### src/rtl/key_debouncer.sv
// Three-channel pushbutton conditioner for the DE2 KEY[3:1] inputs: synchronise, debounce,
// and emit registered press/release/long-press pulses, a held level and a press counter.
module key_debouncer #(
  parameter int DEBOUNCE_CYCLES = 1000000,
  parameter int LONG_CYCLES     = 50000000,
  parameter int CNT_W           = 26
) (
  input  logic       CLOCK_50,
  input  logic [3:0] KEY,
  output logic [2:0] held,
  output logic [2:0] press_pulse,
  output logic [2:0] release_pulse,
  output logic [2:0] long_press,
  output logic [7:0] press_count,
  output logic [5:0] state_dbg
);

  // Handshake: none. KEY is a raw asynchronous level; every output is a registered
  // level or a one-cycle pulse, with no valid/ready pairing anywhere in this block.

  typedef enum logic [1:0] {
    RELEASED     = 2'd0,
    PRESS_WAIT   = 2'd1,
    PRESSED      = 2'd2,
    RELEASE_WAIT = 2'd3
  } state_t;

  localparam logic [CNT_W-1:0] D_LAST    = CNT_W'(DEBOUNCE_CYCLES - 1);
  localparam logic [CNT_W-1:0] LONG_MAX  = CNT_W'(LONG_CYCLES);
  localparam logic [CNT_W-1:0] LONG_LAST = CNT_W'(LONG_CYCLES - 1);
  localparam logic [CNT_W-1:0] CNT_ONE   = CNT_W'(1);

  logic rst_n;
  assign rst_n = KEY[0];

  logic [2:0] sync1, sync2;

  state_t           st    [3];
  state_t           st_nx [3];
  logic [CNT_W-1:0] dcnt    [3];
  logic [CNT_W-1:0] dcnt_nx [3];
  logic [CNT_W-1:0] hcnt    [3];
  logic [CNT_W-1:0] hcnt_nx [3];
  logic [2:0]       press_nx, rel_nx, long_nx, held_nx;

  function automatic logic [7:0] pop3(input logic [2:0] v);
    return {7'd0, v[0]} + {7'd0, v[1]} + {7'd0, v[2]};
  endfunction

  // Both synchroniser flops reset to 1 so a reset looks like "all keys released".
  always_ff @(posedge CLOCK_50 or negedge rst_n) begin
    if (!rst_n) begin
      sync1 <= 3'b111;
      sync2 <= 3'b111;
    end else begin
      sync1 <= KEY[3:1];
      sync2 <= sync1;
    end
  end

  always_comb begin
    press_nx = '0;
    rel_nx   = '0;
    long_nx  = '0;
    held_nx  = '0;
    for (int i = 0; i < 3; i++) begin
      st_nx[i]   = st[i];
      dcnt_nx[i] = dcnt[i];
      hcnt_nx[i] = hcnt[i];
      // The hold counter runs through release qualification so long_press can still fire there.
      if ((st[i] == PRESSED || st[i] == RELEASE_WAIT) && hcnt[i] != LONG_MAX) begin
        hcnt_nx[i] = hcnt[i] + CNT_ONE;
        long_nx[i] = (hcnt[i] == LONG_LAST);
      end
      case (st[i])
        RELEASED: begin
          if (!sync2[i]) begin
            st_nx[i]   = PRESS_WAIT;
            dcnt_nx[i] = '0;
          end
        end
        PRESS_WAIT: begin
          if (sync2[i]) begin
            st_nx[i] = RELEASED;
          end else if (dcnt[i] == D_LAST) begin
            st_nx[i]    = PRESSED;
            press_nx[i] = 1'b1;
            hcnt_nx[i]  = '0;
          end else begin
            dcnt_nx[i] = dcnt[i] + CNT_ONE;
          end
        end
        PRESSED: begin
          if (sync2[i]) begin
            st_nx[i]   = RELEASE_WAIT;
            dcnt_nx[i] = '0;
          end
        end
        RELEASE_WAIT: begin
          if (!sync2[i]) begin
            st_nx[i] = PRESSED;
          end else if (dcnt[i] == D_LAST) begin
            st_nx[i]  = RELEASED;
            rel_nx[i] = 1'b1;
          end else begin
            dcnt_nx[i] = dcnt[i] + CNT_ONE;
          end
        end
        default: st_nx[i] = RELEASED;
      endcase
      held_nx[i] = (st_nx[i] == PRESSED) || (st_nx[i] == RELEASE_WAIT);
    end
  end

  always_ff @(posedge CLOCK_50 or negedge rst_n) begin
    if (!rst_n) begin
      for (int i = 0; i < 3; i++) begin
        st[i]   <= RELEASED;
        dcnt[i] <= '0;
        hcnt[i] <= '0;
      end
      held          <= '0;
      press_pulse   <= '0;
      release_pulse <= '0;
      long_press    <= '0;
      press_count   <= '0;
    end else begin
      for (int i = 0; i < 3; i++) begin
        st[i]   <= st_nx[i];
        dcnt[i] <= dcnt_nx[i];
        hcnt[i] <= hcnt_nx[i];
      end
      held          <= held_nx;
      press_pulse   <= press_nx;
      release_pulse <= rel_nx;
      long_press    <= long_nx;
      // Counts the pulses visible this cycle, so the total trails press_pulse by one edge.
      press_count   <= press_count + pop3(press_pulse);
    end
  end

  always_comb begin
    state_dbg = {st[2], st[1], st[0]};
  end

endmodule

### config.mk
export PLATFORM = ihp-sg13g2
export DESIGN_NAME = key_debouncer
export DESIGN_NICKNAME = d
export VERILOG_FILES = /design/src/rtl/key_debouncer.sv
export SDC_FILE = /design/constraint.sdc
export NUM_CORES = 1
export LEC_CHECK = 0
export BUFFER_PORTS_ARGS = -buffer_cell sg13g2_buf_2
export CAP_MARGIN = 20
export CORE_UTILIZATION = 62
export CTS_CLUSTER_DIAMETER = 40
export CTS_CLUSTER_SIZE = 8
export DETAILED_ROUTE_END_ITERATION = 10
export PLACE_DENSITY = 0.82
export SLEW_MARGIN = 15
export SYNTH_ARGS = -nofsm -noshare
export SYNTH_HDL_FRONTEND = slang
export SYNTH_SLANG_ARGS = --single-unit
### constraint.sdc
create_clock -name CLOCK_50 -period 2.1 [get_ports CLOCK_50]
set_clock_uncertainty 0.15 [all_clocks]
set_input_delay 0.42 -clock CLOCK_50 [delete_from_list [all_inputs] [get_ports CLOCK_50]]
set_output_delay 0.42 -clock CLOCK_50 [all_outputs]
set_load 0.005 [all_outputs]
==> metrics.md, run 1 <==
| Metric | Value |
|---|---|
| ANT nets after route | `0` |
| DR DRC count | `0` |
| Root buf cell | `buf_8` |
| Crit path DAT | `1.98 ns` |
| Worst skew pair latency | `0.37 ns` |
| Max-fanout violation count | `1` |
| Failing checks | `max-fanout violations` |
| # Taps | `0` |
| YS warnings | `1` |
| Worst Tran Pin Value | `0.452 ns` |
| TritonCTS Buffers | `49` |
| Post CTS Setup Buffer Count | `0` |
| Port Buffer Count | `30` |
| Antenna Cells | `0` |
| Syn Inst Count | `1202` |
| Netlist cell types | `32` |
| Slew Viols, Final | `0` |
| Worst Hold Depth | `0` |
| CTS sink cnt | `between 150 and 200` |
| Vias | `8677` |
| WP data required | `between 2 and 2.5 ns` |
| Max FO, Critical Path | `6` |
| Count of final setup violators | `0` |
| Syn avg cell area | `16.1 sq um` |
| Largest net degree at the start of global routing | `17` |
| Leak | `734 nW` |
| Total gr overflow | `0` |
| Worst setup slack after layout | `roughly 0.22 ns` |
| TritonCTS clock tree | `done` |
| Clk buf depth | `3` |
| Nets | `1275` |
| Cts hold-fix bufs | `2` |
| Final min period | `1.88 ns` |
| Crit path launch type | `flop` |
| Achievable clock frequency | `roughly 530 MHz` |
| Post-Syn Area | `19300 sq um` |
| Max IR drop VDD | `14500 uV` |
| Pwr dens | `403 nW/um^2` |
| Avg WL per Cell | `23.9 microns` |
| Sequential area share after synthesis | `0.470` |
| Worst reg2reg path depth | `6` |
| Layout fillers | `~1.4k` |
| Fraction of layout cells with a size suffix above 1 | `0.0737` |
| Max-Cap Viols | `0` |
| Vert. Die Dim | `211 microns` |
| Post-Route Setup TNS | `0 ns` |
| Net Count, Synth | `1207` |
| Tcrit/Tclk final | `0.895` |
| I/O Pins | `31` |
| Unrepaired setup endpoints after global routing | `false` |
| Via density per instance | `6.81` |
| Leading cell type in the layout, fill and taps excluded | `dfrbpq_1` |
| Gr usage total | `0.0917` |
| 1st-iter DRT viols | `625` |
| Multi-input logic area | `8780 sq um` |
| CTS H-Tree Depth | `5` |
| HPWL after detailed placement | `21700 microns` |
| Initial Utilization | `0.632` |
| Worst Setup End Kind | `flop` |
| Sequential standard cell area | `between 9000 and 10000 sq um` |
| Rows | `46` |
| # resized after CTS | `0` |
| Vias in the first global route | `8467` |
| Worst rel slew slack | `0.820` |
| Worst-path clk slew | `0.03 ns` |
| Most frequent cells in the layout | `185 x dfrbpq_1, 117 x nand3_1, 106 x nor2_1` |
| First-pass GRT wire length | `51100 microns` |
| First drt pass iteration count | `5` |
| Die Wd | `around 210 microns` |
| Final hold vios | `0` |
| Synth-to-Final Area Change | `7.59%` |
| Core area | `between 30000 and 40000 sq um` |
| Yosys reg bits | `~190` |
| Crit path kind | `flop to flop` |
| Hold Crit Class | `flop to flop` |
| Status | `finished, violations left` |
| Gpl congestion | `0.446` |
| Top_reg_cell synth | `dfrbpq_1` |
| Area of the die | `44700 sq um` |
| Initial antenna violation count | `0` |
| Dpl ws | `0.319 ns` |
| Routed WL | `30500 microns` |
-- path summary, 6_finish.rpt --
kind | start | slack [ns] | to
worst max register to register | dcnt[54] | 0.22 | dcnt[73]
max in group asynchronous | KEY[0] | 1.12 | hcnt[23]
min in group asynchronous | KEY[0] | 0.13 | sync1[2]
worst min register to register | sync1[2] | 0.04 | sync2[2]
worst min-delay path | sync1[2] | 0.04 | sync2[2]
worst max-delay path | dcnt[54] | 0.22 | dcnt[73]
-- report_power, final --
part	total (W)	internal [W]	switching, W
logic	0.000182	0.0000567	0.000125
registers	0.00482	0.00480	0.0000195
clock network	0.00337	0.00227	0.00110
-- metal layers --
| layer | GRT usage | routed length [microns] | vias to the layer above | part of all wire |
|---|---|---|---|---|
| Metal2 | 0.241 | 16500 | 3886 | 0.54 |
| Metal5 | 0 | 41 | - | 0.0013 |
| Metal1 | - | - | 4512 | - |
| Metal3 | 0.136 | 12600 | 271 | 0.41 |
| Metal4 | 0.00198 | 1330 | 8 | 0.044 |
-- synthesized netlist by cell type, drive strengths merged, types with 6 or more instances --
cell type | n | area (sq um)
or4 | 25 | 363
nor3 | 33 | 307
and4 | 19 | 276
nor4 | 72 | 849
nand2b | 19 | 172
and3 | 9 | 114
a21oi | 8 | 72.6
nor2b | 8 | 72.6
or3 | 6 | 76.2
nand4 | 80 | 871
and2 | 22 | 200
or2 | 11 | 99.8
mux2 | 11 | 200
nand2 | 92 | 668
xnor2 | 48 | 697
buf | 126 | 1230
inv | 41 | 223
dfrbpq | 185 | 9060
o21ai | 66 | 599
nand3 | 117 | 1060
a21o | 49 | 622
nor2 | 107 | 780
xor2 | 40 | 581
-- cell families (layout without fill, tap and decap cells) --
family          after synthesis  in the layout  synth area share
buf+inv                     167            240            0.0753
simple gates                621            621             0.307
flops                       185            185             0.470
mux                          11             11            0.0103
compound gates              130            130            0.0715
xor+xnor                     88             88            0.0662
-- flip-flops by register name (all words and copies together) (netlist names) --
register,count
sync1,3
press_pulse,3
dcnt,78
sync2,3
long_press,3
release_pulse,3
hcnt,78
held,1
press_count,8
state_dbg,5
-- worst max-delay path, stage by stage, from the launching register on --
cell and delay [ns]:
dfrbpq_1 0.22, nand4_1 0.30, nor4_1 0.46, buf_1 0.22, nand4_1 0.18, or4_1 0.19
nand3_1 0.04
-- layout make-up --
cell class / instances / area share
inverter: 41 / 0.0107
multi-input combinational: 850 / 0.423
timing repair buffer: 143 / 0.0555
sequential: 185 / 0.437
clock buffer: 49 / 0.0725
clock inverter: 7 / 0.00184
-- per-stage QoR --
stage | instance area (sq um) | utilization | cells | power, W | hold slack (ns)
detailed placement | 19200 | 0.628 | 1216 | 0.00504 | 0.0360
CTS | 20700 | 0.679 | 1274 | 0.00840 | 0.00307
global placement | 19200 | 0.628 | 1216 | 0.00503 | 0.0361
floorplan | 19300 | - | 1202 | 0.00495 | 0.0336
global route | 20800 | 0.680 | 1275 | 0.00858 | 0.0499
finish | 20800 | 0.680 | 1275 | 0.00837 | 0.0429
Note: power is estimated with default switching activity, not from simulation.
==> run 2: changes to the inputs <==
--- a/config.mk
+++ b/config.mk
@@ -11,7 +11,8 @@
 export CTS_CLUSTER_DIAMETER = 40
 export CTS_CLUSTER_SIZE = 8
 export DETAILED_ROUTE_END_ITERATION = 10
-export PLACE_DENSITY = 0.82
+export HOLD_SLACK_MARGIN = 0.03
+export PLACE_DENSITY = 0.94
 export SLEW_MARGIN = 15
 export SYNTH_ARGS = -nofsm -noshare
 export SYNTH_HDL_FRONTEND = slang
==> constraint.sdc (replaced) <==
create_clock -name CLOCK_50 -period 2.1 [get_ports CLOCK_50]
set_clock_uncertainty 0.15 [all_clocks]
set_input_delay 0.525 -clock CLOCK_50 [delete_from_list [all_inputs] [get_ports CLOCK_50]]
set_output_delay 0.525 -clock CLOCK_50 [all_outputs]
set_load 0.005 [all_outputs]
==> metrics.md, run 2 (synthesized netlist as in run 1, its figures left out) <==
| Metric | Value |
|---|---|
| Clk buf depth | `3 (unchanged)` |
| Total gr overflow | `0 (unchanged)` |
| Antenna Cells | `0 (unchanged)` |
| Worst-path clk slew | `0.03 ns (about the same)` |
| Avg WL per Cell | `25.1 microns (+4.8%)` |
| Core area | `30500 sq um (unchanged)` |
| Worst skew pair latency | `0.38 ns (about the same)` |
| Gpl congestion | `0.482 (+8.0%)` |
| Vias in the first global route | `8805 (+4.0%)` |
| Routed WL | `31700 microns (+4.1%)` |
| Slowest CP cell | `nor4_1` |
| ANT nets after route | `0 (unchanged)` |
| Comb power frac | `0.021 (about the same)` |
| Layout fillers | `1355 (-4.1%)` |
| Tcrit/Tclk final | `0.878 (-0.0174)` |
| Gr usage total | `0.0959 (+0.00417)` |
| Fin area | `20700 sq um (-0.44%)` |
| Worst Setup End Kind | `flop` |
| First drt pass iteration count | `5 (unchanged)` |
| Crit path cell chain | `nand4_1 -> nor4_1 -> buf_1 -> nand4_1 -> or4_1 -> nand3_1` |
| Multi-input logic area | `8780 sq um (unchanged)` |
| Post CTS Setup Buffer Count | `0 (unchanged)` |
| Vias | `8999 (+3.7%)` |
| First-pass GRT wire length | `53400 microns (+4.4%)` |
| Sw frac | `0.148 (about the same)` |
| Max-fanout violation count | `1 (unchanged)` |
| TritonCTS clock tree | `done` |
| 1st-iter DRT viols | `589 (-5.8%)` |
| Worst rel slew slack | `0.820 (about the same)` |
| Via density per instance | `7.10 (+4.4%)` |
| I/O Pins | `31 (unchanged)` |
| Cell family with most CP delay | `simple AND/OR/NAND/NOR gates` |
| Leak | `753 nW (+2.7%)` |
| Cell Area, Placed | `19100 sq um (-0.22%)` |
| Fraction of layout cells with a size suffix above 1 | `0.0742 (+0.000466)` |
| Max IR drop VDD | `8250 uV (-43%)` |
| CTS H-Tree Depth | `5 (unchanged)` |
| Achievable clock frequency | `543 MHz (+2.0%)` |
| Setup crit start | `dcnt[54]` |
| Largest net degree at the start of global routing | `17 (unchanged)` |
| Rows | `46 (unchanged)` |
| # resized after CTS | `0 (unchanged)` |
| CTS sink cnt | `185 (unchanged)` |
| Leading cell type in the layout, fill and taps excluded | `dfrbpq_1` |
| Count of final setup violators | `0 (unchanged)` |
| DR DRC count | `0 (unchanged)` |
| Hold Crit Class | `flop to flop` |
| Worst Hold Depth | `0 (unchanged)` |
| Vert. Die Dim | `211 microns (unchanged)` |
| # Taps | `0 (unchanged)` |
| Worst r2r dst | `dcnt[73]` |
| Area of the die | `44700 sq um (unchanged)` |
| Crit path kind | `flop to flop` |
| Die Wd | `211 microns (unchanged)` |
| Status | `finished, violations left` |
| Worst path depth | `6 (unchanged)` |
| Slew Viols, Final | `0 (unchanged)` |
| Cts hold-fix bufs | `0 (-2)` |
| Internal power | `0.00712 W (about the same)` |
| Crit path launch type | `flop` |
| Final hold vios | `0 (unchanged)` |
| Worst R2R Setup Slack | `0.26 ns (+0.04 ns)` |
| FF-to-FF Start | `dcnt[54]` |
| Root buf cell | `buf_8` |
| Clock share of power | `0.402 (about the same)` |
| Unrepaired setup endpoints after global routing | `false` |
| Initial Utilization | `0.632 (unchanged)` |
| Max-Cap Viols | `0 (unchanged)` |
| Final min period | `1.84 ns (-0.0366 ns)` |
| Worst Tran Pin Value | `0.452 ns (-0.000421 ns)` |
| Synth-to-Final Area Change | `7.12%` |
| Biggest regs | `dcnt (78), hcnt (78), press_count (8)` |
| Nets | `1267 (-0.63%)` |
| Failing checks | `max-fanout violations` |
| TritonCTS Buffers | `49 (unchanged)` |
| Pwr dens | `404 nW/um^2 (+0.37%)` |
| Crit path DAT | `1.95 ns (-0.03 ns)` |
| Port Buffer Count | `30 (unchanged)` |
| P_sw | `0.00124 W (-0.15%)` |
| Max FO, Critical Path | `6 (unchanged)` |
| Top cell by count, worst path | `nand4_1` |
| WP data required | `2.21 ns (about the same)` |
| Worst reg2reg path depth | `6 (unchanged)` |
| WP buf/inv | `1 (unchanged)` |
| Slowest stage delay, CP | `0.44 ns (-0.02 ns)` |
| Post-Route Setup TNS | `0 ns (unchanged)` |
| Sequential power share | `0.576 (about the same)` |
| Most frequent cells in the layout | `185 x dfrbpq_1, 117 x nand3_1, 106 x nor2_1` |
| Critical Path Sink | `dcnt[73]` |
| Sequential standard cell area | `9060 sq um (unchanged)` |
| HPWL after detailed placement | `22400 microns (+3.3%)` |
| Initial antenna violation count | `0 (unchanged)` |
[run 2: changes by cell type in the layout (fill, tap and decap cells not counted), sizes merged]
cell         delta
dlygate4sd3     -3
buf             -5
[run 2: worst min path at each step]
stage / end / slack, ns / from
after floorplan: sync2[0] / 0.03 / sync1[0]
after global placement: sync2[1] / 0.03 / sync1[1]
after detailed placement: sync2[1] / 0.04 / sync1[1]
after CTS: sync2[1] / 0.04 / sync1[1]
after global routing: sync2[1] / 0.04 / sync1[1]
final: sync2[1] / 0.04 / sync1[1]
[run 2: power groups by stage]
stage                     Sequential (W)  Combinational, W  Clock, W
after global placement           0.00486          0.000170         0
after CTS                        0.00482          0.000177   0.00339
after detailed placement         0.00486          0.000176         0
after global routing             0.00482          0.000198   0.00355
final                            0.00482          0.000178   0.00337
after floorplan                  0.00485         0.0000943         0
[run 2: metal layers]
layer,vias up,routed length (microns),track usage
Metal2,4137,17200,0.262
Metal5,-,0,0
Metal1,4501,-,-
Metal3,361,12900,0.135
Metal4,0,1670,0.00129
[run 2: cell type report]
class	instances	share of cell area
flip-flops and latches	185	0.438
clock buffers	49	0.0728
repair buffers	135	0.0514
inverters	41	0.0108
multi-input cells	850	0.425
clock inverters	7	0.00184
[run 2: stage by stage]
step / instances / hold WS (ns) / setup slack, ns / total power [W] / util
detailed placement: 1211 / 0.0363 / 0.324 / 0.00503 / 0.626
global placement: 1211 / 0.0349 / 0.385 / 0.00503 / 0.626
CTS: 1267 / 0.0435 / 0.288 / 0.00838 / 0.677
finish: 1267 / 0.0418 / 0.257 / 0.00836 / 0.677
global route: 1267 / 0.0447 / 0.101 / 0.00857 / 0.677
floorplan: 1202 / 0.0336 / 0.585 / 0.00495 / -
==> run 3: changes to the inputs <==
==> constraint.sdc (replaced) <==
create_clock -name CLOCK_50 -period 2 [get_ports CLOCK_50]
set_clock_uncertainty 0.15 [all_clocks]
set_input_delay 0.5 -clock CLOCK_50 [delete_from_list [all_inputs] [get_ports CLOCK_50]]
set_output_delay 0.5 -clock CLOCK_50 [all_outputs]
set_load 0.005 [all_outputs]
==> metrics.md, run 3 (synthesized netlist as in run 1, its figures left out) <==
| Metric | Value |
|---|---|
| Worst rel slew slack | `0.808 (-0.0121)` |
| Vert. Die Dim | `211 microns (unchanged)` |
| Pwr dens | `423 nW/um^2 (+4.6%)` |
| Synth-to-Final Area Change | `7.57%` |
| Crit path kind | `flop to flop` |
| Gpl congestion | `0.473 (-1.8%)` |
| CTS sink cnt | `185 (unchanged)` |
| Top cell by count, worst path | `nand4_1` |
| Most frequent cells in the layout | `185 x dfrbpq_1, 117 x nand3_1, 108 x buf_1` |
| Via density per instance | `7.21 (+1.5%)` |
| Count of final setup violators | `0 (unchanged)` |
| Cell Area, Placed | `19200 sq um (+0.46%)` |
| Worst-path clk slew | `0.03 ns (about the same)` |
| Metal4 Routed Length | `2320 microns (+39%)` |
| Slew Viols, Final | `0 (unchanged)` |
| Total gr overflow | `0 (unchanged)` |
| Root buf cell | `buf_8` |
| Max-Cap Viols | `0 (unchanged)` |
| # Taps | `0 (unchanged)` |
| Overall Power | `0.00878 W (+5.1%)` |
| Biggest regs | `dcnt (78), hcnt (78), press_count (8)` |
| WP buf/inv | `1 (unchanged)` |
| Slowest CP cell | `nor4_1` |
| Metal3 Routed Length | `13400 microns (+3.9%)` |
| Fin area | `20800 sq um (+0.42%)` |
| Antenna Cells | `0 (unchanged)` |
| Leading cell type in the layout, fill and taps excluded | `dfrbpq_1` |
| Final core utilization | `0.679 (+0.00285)` |
| Max IR drop VDD | `5810 uV (-30%)` |
| Final hold vios | `0 (unchanged)` |
| Initial Utilization | `0.632 (unchanged)` |
| Rows | `46 (unchanged)` |
| Largest net degree at the start of global routing | `17 (unchanged)` |
| HPWL after detailed placement | `23500 microns (+4.8%)` |
| Cell family with most CP delay | `simple AND/OR/NAND/NOR gates` |
| Leak | `758 nW (+0.71%)` |
| Hold slack | `0.0389 ns (-0.00290 ns)` |
| Nets | `1278 (+0.87%)` |
| Final min period | `1.80 ns (-0.0419 ns)` |
| DR DRC count | `0 (unchanged)` |
| Avg WL per Cell | `26.1 microns (+4.1%)` |
| # resized after CTS | `0 (unchanged)` |
| Routed WL | `33300 microns (+5.0%)` |
| Max-fanout violation count | `1 (unchanged)` |
| First-pass GRT wire length | `54500 microns (+2.1%)` |
| 1st-iter DRT viols | `726 (+23%)` |
| Unrepaired setup endpoints after global routing | `false` |
| Worst skew pair latency | `0.37 ns (about the same)` |
| Port Buffer Count | `30 (unchanged)` |
| Vias | `9214 (+2.4%)` |
| Core area | `30500 sq um (unchanged)` |
| Max FO, Critical Path | `7 (+1)` |
| TritonCTS clock tree | `done` |
| WP data required | `2.10 ns (-0.11 ns)` |
| Failing checks | `max-fanout violations` |
| Crit path cell chain | `nand4_1 -> nor4_1 -> buf_1 -> nand4_1 -> or4_1 -> nand3_1` |
| Achievable clock frequency | `555 MHz (+2.3%)` |
| Worst Tran Pin Value | `0.482 ns (+0.0303 ns)` |
| Post-Route Setup TNS | `0 ns (unchanged)` |
| CTS H-Tree Depth | `5 (unchanged)` |
| I/O Pins | `31 (unchanged)` |
| First drt pass iteration count | `5 (unchanged)` |
| Tcrit/Tclk final | `0.901 (+0.0229)` |
| Clk buf depth | `3 (unchanged)` |
| ANT nets after route | `0 (unchanged)` |
| Area of the die | `44700 sq um (unchanged)` |
| Cts hold-fix bufs | `0 (unchanged)` |
| Initial antenna violation count | `0 (unchanged)` |
| Crit path launch type | `flop` |
| Gr usage total | `0.0989 (+0.00304)` |
| Crit path DAT | `1.90 ns (-0.05 ns)` |
| Vias in the first global route | `8804 (-0.011%)` |
| Hold Crit Class | `flop to flop` |
| Worst Setup End Kind | `flop` |
| Status | `finished, violations left` |
| Slowest stage delay, CP | `0.42 ns (-0.02 ns)` |
| TritonCTS Buffers | `49 (unchanged)` |
| Post CTS Setup Buffer Count | `0 (unchanged)` |
| Die Wd | `211 microns (unchanged)` |
| Fraction of layout cells with a size suffix above 1 | `0.0743 (+0.000144)` |
| Metal2 wire length | `17600 microns (+2.4%)` |
[run 3: changes by cell type in the layout (fill, tap and decap cells not counted), sizes merged]
cell  delta
buf     +11
[run 3: metal layers]
| layer | part of all wire | vias to the layer above | GRT usage |
|---|---|---|---|
| Metal5 | 0.00093 | - | 0 |
| Metal4 | 0.070 | 7 | 0.00386 |
| Metal3 | 0.40 | 450 | 0.137 |
| Metal2 | 0.53 | 4222 | 0.270 |
| Metal1 | - | 4535 | - |
[run 3: where the power goes]
part | internal [W] | switching (W)
Clock | 0.00238 | 0.00115
Sequential | 0.00504 | 0.0000209
Combinational | 0.0000574 | 0.000135
[run 3: per-stage QoR]
| step | instances | setup WS (ns) |
|---|---|---|
| after floorplan | 1202 | 0.485 |
| after global placement | 1222 | 0.360 |
| after detailed placement | 1222 | 0.245 |
| after CTS | 1278 | 0.248 |
| after global routing | 1278 | 0.0738 |
| final | 1278 | 0.199 |
[run 3: final cells by class]
class                      instances  area (sq um)
clock buffer                      49          1500
clock inverter                     7          38.1
fill                            1300          9790
inverter                          41           223
multi-input combinational        850          8780
sequential                       185          9060
timing repair buffer             146          1150
[run 3: final timing paths]
path,slack [ns],endpoint,start,cells past startpoint
max,0.20,dcnt[75],dcnt[60],6
min,0.04,sync2[1],sync1[1],0
max reg2reg,0.20,dcnt[75],dcnt[60],6
min reg2reg,0.04,sync2[1],sync1[1],0
max in group asynchronous,0.89,dcnt[76],KEY[0],3
min in group asynchronous,0.26,dcnt[21],KEY[0],1
